## src/rtl/sprite_mem_arbiter.sv

```systemverilog
// sprite_mem_arbiter
// Round-robin sharing of one synchronous-read sprite SRAM between the P1
// sprite, P2 sprite and ball fetchers. A grant in cycle T produces a one-hot
// response strobe in cycle T+3, tagged with the originating requester.
module sprite_mem_arbiter #(
  parameter int                    ADDR_WIDTH  = 17,
  parameter int                    DATA_WIDTH  = 12,
  parameter logic [DATA_WIDTH-1:0] TRANS_COLOR = 12'h0F0,
  parameter int                    P2_BASE     = 4096,
  parameter int                    BALL_BASE   = 8192
) (
  input  logic                    clk,
  input  logic                    reset,
  input  logic                    flush,
  input  logic [2:0]              req,
  input  logic [3*ADDR_WIDTH-1:0] req_addr,
  output logic [2:0]              gnt,
  output logic                    sram_en,
  output logic [ADDR_WIDTH-1:0]   sram_addr,
  input  logic [DATA_WIDTH-1:0]   sram_data,
  output logic [2:0]              rsp_valid,
  output logic [DATA_WIDTH-1:0]   rsp_data,
  output logic                    rsp_opaque,
  output logic [7:0]              busy_cnt
);

  // Round-robin pointer: the requester scanned first this cycle.
  typedef enum logic [1:0] {
    PTR_P1   = 2'd0,
    PTR_P2   = 2'd1,
    PTR_BALL = 2'd2
  } ptr_e;

  // Successor in the fixed P1 -> P2 -> ball -> P1 ring.
  function automatic ptr_e next_ptr(input ptr_e p);
    case (p)
      PTR_P1:   next_ptr = PTR_P2;
      PTR_P2:   next_ptr = PTR_BALL;
      PTR_BALL: next_ptr = PTR_P1;
      default:  next_ptr = PTR_P1;
    endcase
  endfunction

  // Requester id to one-hot strobe; the unused code maps to no strobe.
  function automatic logic [2:0] id_onehot(input logic [1:0] id);
    case (id)
      2'd0:    id_onehot = 3'b001;
      2'd1:    id_onehot = 3'b010;
      2'd2:    id_onehot = 3'b100;
      default: id_onehot = 3'b000;
    endcase
  endfunction

  // Word offset of each requester's image inside the shared SRAM.
  function automatic logic [ADDR_WIDTH-1:0] base_of(input logic [1:0] id);
    case (id)
      2'd0:    base_of = {ADDR_WIDTH{1'b0}};
      2'd1:    base_of = ADDR_WIDTH'(P2_BASE);
      2'd2:    base_of = ADDR_WIDTH'(BALL_BASE);
      default: base_of = {ADDR_WIDTH{1'b0}};
    endcase
  endfunction

  ptr_e                  ptr_r;
  ptr_e                  ptr_nxt_s;
  ptr_e                  cand0_s;
  ptr_e                  cand1_s;
  ptr_e                  cand2_s;
  ptr_e                  win_id_s;
  logic                  win_s;
  logic [3:0]            req_ext_s;
  logic [ADDR_WIDTH-1:0] sel_addr_s;
  logic [ADDR_WIDTH-1:0] phys_addr_s;
  logic                  tag0_valid_r;
  logic [1:0]            tag0_id_r;
  logic                  tag1_valid_r;
  logic [1:0]            tag1_id_r;

  // Arbitration: first requesting bit in ring order from the pointer wins;
  // reset and flush block any acceptance so a pending req stays pending.
  always_comb begin
    req_ext_s = {1'b0, req};
    cand0_s   = ptr_r;
    cand1_s   = next_ptr(ptr_r);
    cand2_s   = next_ptr(cand1_s);
    win_s     = 1'b0;
    win_id_s  = PTR_P1;
    if (reset || flush) begin
      win_s = 1'b0;
    end else if (req_ext_s[cand0_s]) begin
      win_s    = 1'b1;
      win_id_s = cand0_s;
    end else if (req_ext_s[cand1_s]) begin
      win_s    = 1'b1;
      win_id_s = cand1_s;
    end else if (req_ext_s[cand2_s]) begin
      win_s    = 1'b1;
      win_id_s = cand2_s;
    end else begin
      win_s = 1'b0;
    end
  end

  assign gnt = win_s ? id_onehot(win_id_s) : 3'b000;

  // Pointer next state: restart at P1 on flush, else step past the winner.
  always_comb begin
    ptr_nxt_s = ptr_r;
    if (flush) begin
      ptr_nxt_s = PTR_P1;
    end else if (win_s) begin
      ptr_nxt_s = next_ptr(win_id_s);
    end else begin
      ptr_nxt_s = ptr_r;
    end
  end

  // Winner's local address plus its image base, truncated to the SRAM width.
  always_comb begin
    sel_addr_s = req_addr[0 +: ADDR_WIDTH];
    case (win_id_s)
      PTR_P1:   sel_addr_s = req_addr[0 +: ADDR_WIDTH];
      PTR_P2:   sel_addr_s = req_addr[ADDR_WIDTH +: ADDR_WIDTH];
      PTR_BALL: sel_addr_s = req_addr[2*ADDR_WIDTH +: ADDR_WIDTH];
      default:  sel_addr_s = req_addr[0 +: ADDR_WIDTH];
    endcase
    phys_addr_s = sel_addr_s + base_of(win_id_s);
  end

  // Round-robin pointer register.
  always_ff @(posedge clk or posedge reset) begin
    if (reset) begin
      ptr_r <= PTR_P1;
    end else begin
      ptr_r <= ptr_nxt_s;
    end
  end

  // Stage 0: launch the SRAM read and remember who asked for it.
  always_ff @(posedge clk or posedge reset) begin
    if (reset) begin
      sram_en      <= 1'b0;
      sram_addr    <= {ADDR_WIDTH{1'b0}};
      tag0_valid_r <= 1'b0;
      tag0_id_r    <= 2'd0;
    end else if (flush) begin
      sram_en      <= 1'b0;
      tag0_valid_r <= 1'b0;
    end else begin
      sram_en      <= win_s;
      tag0_valid_r <= win_s;
      tag0_id_r    <= win_id_s;
      if (win_s) begin
        sram_addr <= phys_addr_s;
      end
    end
  end

  // Stage 1: tag follows the read while the SRAM registers its data.
  always_ff @(posedge clk or posedge reset) begin
    if (reset) begin
      tag1_valid_r <= 1'b0;
      tag1_id_r    <= 2'd0;
    end else if (flush) begin
      tag1_valid_r <= 1'b0;
    end else begin
      tag1_valid_r <= tag0_valid_r;
      tag1_id_r    <= tag0_id_r;
    end
  end

  // Stage 2: return the pixel to its requester; data holds between responses.
  always_ff @(posedge clk or posedge reset) begin
    if (reset) begin
      rsp_valid  <= 3'b000;
      rsp_data   <= {DATA_WIDTH{1'b0}};
      rsp_opaque <= 1'b0;
    end else if (flush) begin
      rsp_valid <= 3'b000;
    end else if (tag1_valid_r) begin
      rsp_valid  <= id_onehot(tag1_id_r);
      rsp_data   <= sram_data;
      rsp_opaque <= (sram_data != TRANS_COLOR);
    end else begin
      rsp_valid <= 3'b000;
    end
  end

  // Grants since the last flush, saturating at the counter maximum.
  always_ff @(posedge clk or posedge reset) begin
    if (reset) begin
      busy_cnt <= 8'd0;
    end else if (flush) begin
      busy_cnt <= 8'd0;
    end else if (win_s && (busy_cnt != 8'd255)) begin
      busy_cnt <= busy_cnt + 8'd1;
    end
  end

endmodule

```

## config.mk

```make
export PLATFORM = ihp-sg13g2
export DESIGN_NAME = sprite_mem_arbiter
export DESIGN_NICKNAME = d
export VERILOG_FILES = /design/src/rtl/sprite_mem_arbiter.sv
export SDC_FILE = /design/constraint.sdc
export NUM_CORES = 1
export LEC_CHECK = 0
export BUFFER_PORTS_ARGS = -buffer_cell sg13g2_buf_4
export CAP_MARGIN = 5
export CORE_MARGIN = 20
export CORE_UTILIZATION = 44
export DETAILED_ROUTE_END_ITERATION = 12
export GPL_TIMING_DRIVEN = 1
export PLACE_DENSITY = 0.76
export SYNTH_ARGS = -nofsm -noshare
export SYNTH_HDL_FRONTEND = slang
export SYNTH_SLANG_ARGS = --single-unit
export TNS_END_PERCENT = 50
```

## constraint.sdc

```tcl
create_clock -name clk -period 1.15 [get_ports clk]
set_input_delay 0 -clock clk [delete_from_list [all_inputs] [get_ports clk]]
set_output_delay 0 -clock clk [all_outputs]
set_load 0.01 [all_outputs]
```

=== Word-level counts from Yosys, hierarchy flattened ===
Index checks and enable logic that the tools add are counted.

* Bits in registers: 49
* Output and inout port bits: 45
* Logic and storage cells: 64
* Bits of input ports: 69

* Bitwise operators: 1
* Add/sub/neg operators: 2
* Equality and inequality tests: 8
* Reduce and logical (&&, ||, !) cells: 10
* Order comparisons: 3
* Mux-type cells: 30

{| class="wikitable"
|+ Operators by type and width
! kind !! count
|-
| 17-bit case mux with 2 select lines || 1
|-
| 14-bit case mux with 2 select lines || 1
|-
| 3-bit case mux with 3 select lines || 2
|-
| 17-bit adder || 1
|-
| 8-bit 2-to-1 mux || 2
|-
| 2-bit 2-to-1 mux || 6
|-
| 12-bit by 8-bit != test with 1-bit output, second input constant || 1
|-
| 2-bit case mux with 2 select lines || 3
|-
| 2-bit by 3-bit less-than comparator with 1-bit output, second input constant || 3
|-
| 1-bit 2-to-1 mux || 9
|-
| 3-bit 2-to-1 mux || 3
|-
| 8-bit by 1-bit adder with 8-bit output, second input constant || 1
|-
| 2-bit by 1-bit == test with 1-bit output, second input constant || 4
|-
| 2-bit zero test || 4
|-
| 8-bit != test, second input constant || 1
|-
| 1-bit binary-select mux with 2-bit select || 3
|-
| 2-bit == test, second input constant || 2
|-
| 2-bit AND reduction || 2
|-
| 2-bit nonzero test || 2
|-
| 1-bit logical AND || 1
|-
| 1-bit logical OR || 1
|-
| 1-bit inverter || 1
|}

=== Logic depth before layout (Yosys ltp) ===
Gate-level depths: netlist (run 1).

* Depth after elaboration: 14
* Mapped depth: 9
* Mapped depth without buffers: 7

=== Worst setup path after synthesis (run 1) ===
Ideal clock, no wire load.

* Path kind: register to register
* Start point: register ptr_r[0] (netlist: cand0_s[0])
* End point: register sram_addr[14]
* Stages on the path, launching flop included: 9
* Buffers on the path: 2
* Slack: -0.017 ns
* Library setup time: 0.118 ns
* Data arrival time: 1.049 ns
* Path through: dfrbpq_1 -> nand2b_1 -> a21o_1 -> buf_2 -> and2_1 -> buf_2 -> a221oi_1 -> xnor2_1 -> mux2_1

* Longest elaborated chain between the ends: 13
* Elaborated cells between the ends (all ways): 26
* Those cells by class: 1 x add/sub; 4 x eq/ne; 18 x mux; 3 x reduce/logical

{| class="wikitable"
|+ Ends and longest elaborated chain
! what !! line !! source
|-
| start, declared || 64 || <nowiki>ptr_e ptr_r;</nowiki>
|-
| start signal, assigned || 135 || <nowiki>ptr_r <= ptr_nxt_s;</nowiki>
|-
| 2-bit by 1-bit == test with 1-bit output / 2-bit zero test (equally long branches) || 36 || <nowiki>case (p)</nowiki>
|-
| 2-bit case mux with 2 select lines || 36 ||
|-
| 2-bit by 1-bit == test with 1-bit output / 2-bit zero test (equally long branches) || 36 ||
|-
| 2-bit case mux with 2 select lines || 36 ||
|-
| 1-bit binary-select mux with 2-bit select || 96 || <nowiki>end else if (req_ext_s[cand2_s]) begin</nowiki>
|-
| 1-bit 2-to-1 mux (implied by the code) || 96 ||
|-
| 2-bit 2-to-1 mux || 96 ||
|-
| 2-bit 2-to-1 mux || 93 || <nowiki>end else if (req_ext_s[cand1_s]) begin</nowiki>
|-
| 2-bit 2-to-1 mux || 90 || <nowiki>end else if (req_ext_s[cand0_s]) begin</nowiki>
|-
| 2-bit 2-to-1 mux || 88 || <nowiki>if (reset || flush) begin</nowiki>
|-
| 2-bit == test / 2-bit by 1-bit == test with 1-bit output (equally long branches) || 56, 121 ||
|-
| 17-bit case mux with 2 select lines / 14-bit case mux with 2 select lines (equally long branches) || 121, 56 ||
|-
| 17-bit adder || 127 || <nowiki>phys_addr_s = sel_addr_s + base_of(win_id_s);</nowiki>
|-
| end signal, assigned || 143 || <nowiki>sram_addr <= {ADDR_WIDTH{1'b0}};</nowiki>
|-
| end signal, assigned || 154 || <nowiki>sram_addr <= phys_addr_s;</nowiki>
|-
| end, declared || 19 || <nowiki>output logic [ADDR_WIDTH-1:0] sram_addr,</nowiki>
|}

Several ways; a longest one is shown, not always the timed one. The select of a mux whose other input is x is not followed.
A chain may end at the register's enable or synchronous reset.

=== Final worst setup path (run 1) ===
* Start point: register ptr_r[0] (netlist: cand0_s[0])
* End point: register sram_addr[16]

The elaborated chain is that of the path after synthesis.

==> metrics.md, run 1 <==
| Metric | Value |
|---|---|
| DR vias/cell | `5.691` |
| Die X | `140.2 um` |
| RR Endpoint | `sram_addr[16]` |
| Max stage delay on crit path | `~0.21 ns` |
| Rows | `25` |
| Post-route minimum period | `1.271 ns` |
| Final WL | `12270 um` |
| Htree depth | `3` |
| Fin. Hold Viols | `0` |
| Wl on Metal2 | `6623 um` |
| CTS Buf Count | `9` |
| Hold Path Class | `input port to register` |
| Finished layout cell area | `around 0.0071 sq mm` |
| Worst Path Required | `1.26 ns` |
| Setup-failing EPs final | `19` |
| # clock sinks | `49` |
| Global Route Usage Sum | `0.08393` |
| Area contributors post-synth | `dfrbpq_1 (54%), mux2_1 (5.8%), a21o_1 (4.6%)` |
| Worst EP arrival | `1.38 ns` |
| Synth Flop Type | `dfrbpq_1` |
| Vias in the first global route | `2509` |
| Synth Net Count | `just over 300` |
| CTS Buffer Depth | `2` |
| R2R depth | `8` |
| Delay-heaviest family, CP | `simple AND/OR/NAND/NOR gates` |
| Routed Antenna Nets | `0` |
| Mapped Area | `~0.0044 sq mm` |
| Metal4 GRT Util | `0` |
| Port bufs | `113` |
| GR Metal2 Demand/Resource | `0.2120` |
| P_leak | `215.1 nW` |
| Power share of the combinational group | `0.202` |
| Reg-to-Reg Start | `cand0_s[0]` |
| Worst setup EP type | `register` |
| Nets | `485` |
| Total power | `0.004203 W` |
| Endpoint, Worst Hold | `sram_addr[1]` |
| Area of the die | `0.01965 sq mm` |
| Yosys reg bits | `49` |
| Flop pwr share | `0.634` |
| Mean Syn Cell Area | `around 19 sq um` |
| Wirelength per Cell | `just under 30 um` |
| # IOs | `between 100 and 150` |
| Hold Path Stages | `4` |
| Yosys top cell by area | `dfrbpq_1` |
| Iter 0 DRT Violations | `181` |
| Crit path buffers/inverters | `2` |
| Dpl cell area | `0.006274 sq mm` |
| Yosys top cell area share | `0.5438` |
| Post-synthesis sequential area ratio | `0.5438` |
| Pre-antenna DRT Iters | `4` |
| Worst slew pin tran | `between 0.2 and 0.25 ns` |
| Total gr overflow | `0` |
| Die height | `140.2 um` |
| Initial Util | `0.4679` |
| CTS tree | `done` |
| Worst Clk Skew | `around 0.0047 ns` |
| Gpl congestion | `0.5867` |
| PwrDens | `approximately 600 mW/mm^2` |
| P_sw | `0.0007910 W` |
| Largest net degree at the start of global routing | `9` |
| # DRC | `0` |
| Layout area overhead | `60.01%` |
| Max cap viols | `0` |
| Metal3 WL post-DR | `5371 um` |
| Antenna cells | `0` |
| Critical-path cell list | `nor2b_1 > o21ai_1 > buf_2 > a22oi_1 > nor3_2 > buf_1 > nand4_1 > nand3b_1` |
| Synth cell types | `32` |
| Final Cycle Share | `1.105` |
| Tap cells | `0` |
| Initial antenna violation count | `0` |
| RSZ-0062 raised after global routing | `true` |
| Pint | `0.003411 W` |
| Most frequent cell after synthesis | `dfrbpq_1` |
| Worst setup SP type | `register` |
| Number of fill cells in the layout | `between 400 and 500` |
| HPWL after DPL | `a little over 9000 um` |
| Core box area | `0.009435 sq mm` |
| Gate count after technology mapping | `~240` |
| CTS clk-pin slew, worst paths | `0.05 ns` |
| Ys Warns | `1` |
| Fmax | `786.9 MHz` |
| Commonest cells post-synth | `dfrbpq_1 (49), nand2_1 (21), a21oi_1 (18), a21o_1 (16), a22oi_1 (15)` |
| Peak supply drop | `4.644 mV` |
| Max-fanout violation count | `0` |
| CP max-delay cell | `dfrbpq_2` |
| Switching Share | `0.1882` |
| Metal4 Wirelength | `279 um` |
| Vias | `around 2400` |
| Share of layout cells above drive strength 1 | `0.4276` |
| Failing checks | `setup timing` |
| Outcome | `finished with violations` |
| Slew HR | `0.9072` |
| CTS root buffer | `buf_4` |
| Busiest layer in global routing | `Metal2` |
| First-pass GRT wire length | `17930 um` |
| Metal3 Track Usage GR | `0.1334` |
| Reg2Reg Setup Slack | `-0.12 ns` |
| Clock power share | `0.164` |
| Setup slack after layout | `-0.1209 ns` |
| Hold path startpoint | `req_addr[1]` |
| Worst-path fanout max | `5` |
| Critical path type | `register to register` |
| Slew Limit Fails | `0` |
| Clk Latency, worst-skew pair | `between 0.2 and 0.25 ns` |
[cells by family after synthesis]
| kind of cell | synth area share |
|---|---|
| multiplexers | 0.05755 |
| AO/OA/AOI/OAI | 0.1499 |
| buffers and inverters | 0.05138 |
| AND/OR/NAND/NOR | 0.1677 |
| flip-flops | 0.5438 |
| XOR/XNOR | 0.02960 |
[power groups by stage]
stage / clock network [W] / registers, W / logic [W]
floorplan: 0 / 0.00271 / 0.000236
global placement: 0 / 0.00268 / 0.000743
detailed placement: 0 / 0.00269 / 0.000753
CTS: 0.000703 / 0.00266 / 0.000822
global route: 0.000768 / 0.00268 / 0.000908
finish: 0.000687 / 0.00266 / 0.000850
[metal layers]
metal   vias to the layer above  part of all wire
Metal1                     1244                 -
Metal2                     1095              0.54
Metal3                       57              0.44
Metal4                        0             0.023
Metal5                        -                 0
[how the worst max path moves through the flow]
stage                               end  startpoint  cells after the start  slack [ns]
after CTS                 sram_addr[14]  cand0_s[0]                      7       -0.06
after floorplan           sram_addr[14]  cand0_s[0]                      8       0.006
after global placement    sram_addr[16]  cand0_s[0]                      7      0.0009
after global routing      sram_addr[16]  cand0_s[0]                      9       -0.18
final                     sram_addr[16]  cand0_s[0]                      8       -0.12
after detailed placement  sram_addr[15]  cand0_s[0]                      7       -0.07
[repair_timing]
item	CTS	global route
gates resized for setup	22	20
setup endpoints to repair	18	28
hold endpoints to repair	18	2
hold buffers	18	2
setup buffers	7	6
pin swaps	14	22
cloned	0	0
[metrics by stage]
stage          worst slack, ns  cells  hold WS, ns    util  TNS [ns]
2_1_floorplan         0.005606    236       0.1221       -         0
3_3_place_gp         0.0009333    372       0.1984  0.6650         0
3_5_place_dp          -0.07359    372       0.1992  0.6650   -0.3728
4_1_cts               -0.05807    413     0.002190  0.7304   -0.2750
5_1_grt                -0.1777    421     0.004327  0.7487    -1.809
6_report               -0.1209    421      0.01615  0.7487   -0.9816
[cell type report]
| class | instances | area, sq um | area share |
|---|---|---|---|
| sequential | 49 | 2404 | 0.3404 |
| timing repair buffer | 183 | 2524 | 0.3573 |
| multi-input combinational | 162 | 1907 | 0.2700 |
| inverter | 11 | 59.88 | 0.008477 |
| clock inverter | 7 | 38.10 | 0.005394 |
| clock buffer | 9 | 130.6 | 0.01849 |
[sequential cells by signal, indices dropped and copies added (netlist names)]
register,cells
busy_cnt,8
rsp_opaque,1
tag0_id_r,2
sram_addr,17
rsp_data,12
rsp_valid,3
cand0_s,2
tag1_id_r,2
tag0_valid_r,1
tag1_valid_r,1
[tightest hold or removal path, delay by kind of cell]
family | cells | cell delay [ns]
AND/OR/NAND/NOR | 1 | 0.03
AO/OA/AOI/OAI | 2 | 0.12
buffers and inverters | 1 | 0.06
[cells in the final DEF (no fill, tap or decap), drive strengths merged]
master,n
buf,172
dfrbpq,49
nand2,21
dlygate4sd3,20
inv,18
a21oi,18
a21o,16
a22oi,15
mux2,14
nor2,13
and2,7
a221oi,6
xor2,6
and3,6
nor2b,5
o21ai,5
nor3,5
nand4,4
and4,4
nand2b,4
nand3,3
xnor2,3
nor4,3
or2,2
or3,1
nand3b,1
No activity file was read; power rests on OpenSTA's default activity.
==> run 2, diff against run 1 <==
--- a/config.mk
+++ b/config.mk
@@ -11,7 +11,7 @@
 export CORE_UTILIZATION = 44
 export DETAILED_ROUTE_END_ITERATION = 12
 export GPL_TIMING_DRIVEN = 1
-export PLACE_DENSITY = 0.76
+export PLACE_DENSITY = 0.77
 export SYNTH_ARGS = -nofsm -noshare
 export SYNTH_HDL_FRONTEND = slang
 export SYNTH_SLANG_ARGS = --single-unit
==> metrics.md, run 2 (synthesized netlist as in run 1, its figures left out) <==
| Metric | Value |
|---|---|
| Outcome | `finished with violations` |
| Failing checks | `setup timing` |
| Max reg flops | `17 (unchanged)` |
| Worst setup EP type | `register` |
| Final Cycle Share | `1.083 (-0.02186)` |
| Multi-input gate area | `0.001885 sq mm (-1.1%)` |
| Number of fill cells in the layout | `389 (-4.2%)` |
| Total gr overflow | `0 (unchanged)` |
| P_leak | `222.6 nW (+3.5%)` |
| Reg2Reg Setup Slack | `-0.1 ns (+0.03 ns)` |
| Initial Util | `0.4679 (unchanged)` |
| CTS clk-pin slew, worst paths | `0.05 ns (about the same)` |
| Fin Setup TNS | `-0.9348 ns (+0.04679 ns)` |
| Initial antenna violation count | `0 (unchanged)` |
| Slew Limit Fails | `0 (unchanged)` |
| Critical-path cell list | `nand2b_2 > and3_2 > a22oi_1 > buf_4 > buf_1 > a221oi_1 > a21oi_1` |
| DR vias/cell | `5.590 (-1.8%)` |
| Switching Share | `0.1851 (-0.003130)` |
| RSZ-0062 raised after global routing | `true` |
| Vias in the first global route | `2465 (-1.8%)` |
| # IOs | `114 (unchanged)` |
| Port bufs | `113 (unchanged)` |
| Pre-antenna DRT Iters | `4 (unchanged)` |
| CTS Buf Count | `9 (unchanged)` |
| Gpl congestion | `0.5932 (+1.1%)` |
| Worst EP arrival | `1.36 ns (-0.02 ns)` |
| Post-route minimum period | `1.246 ns (-0.02514 ns)` |
| Largest regs | `sram_addr: 17 flops, rsp_data: 12 flops, busy_cnt: 8 flops` |
| Clk Latency, worst-skew pair | `0.23 ns (about the same)` |
| Clock power share | `0.165 (about the same)` |
| Worst setup SP type | `register` |
| Area of the die | `0.01965 sq mm (unchanged)` |
| # DRC | `0 (unchanged)` |
| Reg-to-Reg Start | `cand0_s[0]` |
| Share of layout cells above drive strength 1 | `0.4101 (-0.01748)` |
| Nets | `481 (-0.82%)` |
| Rows | `25 (unchanged)` |
| Pint | `0.003407 W (-0.14%)` |
| Layout area overhead | `58.94%` |
| Setup crit start | `cand0_s[0]` |
| CP max-delay cell | `dfrbpq_2` |
| Htree depth | `3 (unchanged)` |
| Core box area | `0.009435 sq mm (unchanged)` |
| Max-fanout violation count | `0 (unchanged)` |
| Max stage delay on crit path | `0.21 ns (about the same)` |
| Fin. Hold Viols | `0 (unchanged)` |
| Worst Path Required | `1.26 ns (about the same)` |
| CTS root buffer | `buf_4` |
| Most common cell after layout, fill and taps aside | `buf_4` |
| Global Route Usage Sum | `0.07883 (-0.005100)` |
| Die X | `140.2 um (unchanged)` |
| Worst-path fanout max | `7 (+2)` |
| Worst Clk Skew | `0.004378 ns (-0.0002825 ns)` |
| PwrDens | `595.8 mW/mm^2 (+0.15%)` |
| Antenna cells | `0 (unchanged)` |
| Register area | `0.002404 sq mm (unchanged)` |
| Iter 0 DRT Violations | `112 (-38%)` |
| CTS Buffer Depth | `2 (unchanged)` |
| Placed cells | `372 (unchanged)` |
| Peak supply drop | `5.068 mV (+9.1%)` |
| Critical path type | `register to register` |
| R2R depth | `7 (-1)` |
| Max cap viols | `0 (unchanged)` |
| Slew HR | `0.9026 (-0.004653)` |
| Vias | `2331 (-2.7%)` |
| Setup-failing EPs final | `19 (unchanged)` |
| Die height | `140.2 um (unchanged)` |
| First-pass GRT wire length | `16910 um (-5.7%)` |
| End point of the critical path | `sram_addr[12]` |
| Hold Slack | `0.01834 ns (+0.002192 ns)` |
| CTS tree | `done` |
| Setup slack after layout | `-0.09574 ns (+0.02514 ns)` |
| Tap cells | `0 (unchanged)` |
| Hold Path Class | `input port to register` |
| Most frequent cells in the layout | `buf_4 (123), dfrbpq_1 (47), buf_1 (29)` |
| Routed Antenna Nets | `0 (unchanged)` |
| Wirelength per Cell | `27.55 um (-5.5%)` |
| # clock sinks | `49 (unchanged)` |
| Worst slew pin tran | `0.2443 ns (+0.01167 ns)` |
| Fmax | `802.7 MHz (+2.0%)` |
| Flop pwr share | `0.636 (+0.002)` |
| RR Endpoint | `sram_addr[12]` |
| P_sw | `0.0007738 W (-2.2%)` |
| HPWL after DPL | `8879 um (-4.7%)` |
| Final WL | `11490 um (-6.4%)` |
| Top reg by flops | `sram_addr` |
| Largest net degree at the start of global routing | `9 (unchanged)` |
| Power share of the combinational group | `0.199 (-0.003)` |
| Finished Layout Cells | `417 (-0.95%)` |
==> run 2: routing by layer <==
metal | wire, um | global-route usage
Metal4 | 235 | 0
Metal5 | 0 | 0
Metal3 | 5380 | 0.1308
Metal2 | 5872 | 0.1917
==> run 2: power by group through the flow <==
stage	registers (W)	logic (W)	clock network, W
2_1_floorplan	0.00271	0.000236	0
4_1_cts	0.00266	0.000799	0.000707
5_1_grt	0.00267	0.000889	0.000762
3_3_place_gp	0.00268	0.000743	0
6_report	0.00266	0.000831	0.000689
3_5_place_dp	0.00269	0.000752	0
==> run 2: repair_timing <==
action,4_1_cts,5_1_grt
hold buffers,14,5
hold endpoints to repair,14,5
gates resized for setup,13,21
pin swaps,17,16
setup endpoints to repair,18,27
setup buffers,4,7
gates cloned,0,0
==> run 2: metrics by stage <==
stage,util,instance area (sq um),power (W),setup slack [ns]
floorplan,-,4429,0.002946,0.005606
global placement,0.6694,6316,0.003424,-0.006313
detailed placement,0.6694,6316,0.003440,-0.09385
CTS,0.7196,6789,0.004165,-0.05390
global route,0.7437,7016,0.004322,-0.1506
finish,0.7437,7016,0.004181,-0.09574
==> run 2: worst min-delay path by stage <==
| stage | from | slack, ns | cells after the start | endpoint |
|---|---|---|---|---|
| 4_1_cts | req_addr[8] | 0.0005 | 4 | sram_addr[8] |
| 3_5_place_dp | sram_data[11] | 0.20 | 3 | rsp_data[11] |
| 2_1_floorplan | sram_data[5] | 0.12 | 2 | rsp_data[5] |
| 5_1_grt | req_addr[10] | 0.002 | 4 | sram_addr[10] |
| 6_report | req_addr[7] | 0.02 | 4 | sram_addr[7] |
| 3_3_place_gp | sram_data[2] | 0.20 | 2 | rsp_data[2] |
==> run 2: final cells by class <==
cell class                 count  share of cell area
inverter                      11            0.008792
clock inverter                 7            0.005431
timing repair buffer         179              0.3558
multi-input combinational    162              0.2687
clock buffer                   9             0.01862
sequential                    49              0.3426
==> run 2: critical path: cells and delay by family, from the launching register on <==
kind | cells | cell delay, ns
buffers and inverters | 2 | 0.22
DFF | 1 | 0.21
and+or+nand+nor | 2 | 0.27
AOI/OAI and AO/OA | 3 | 0.42
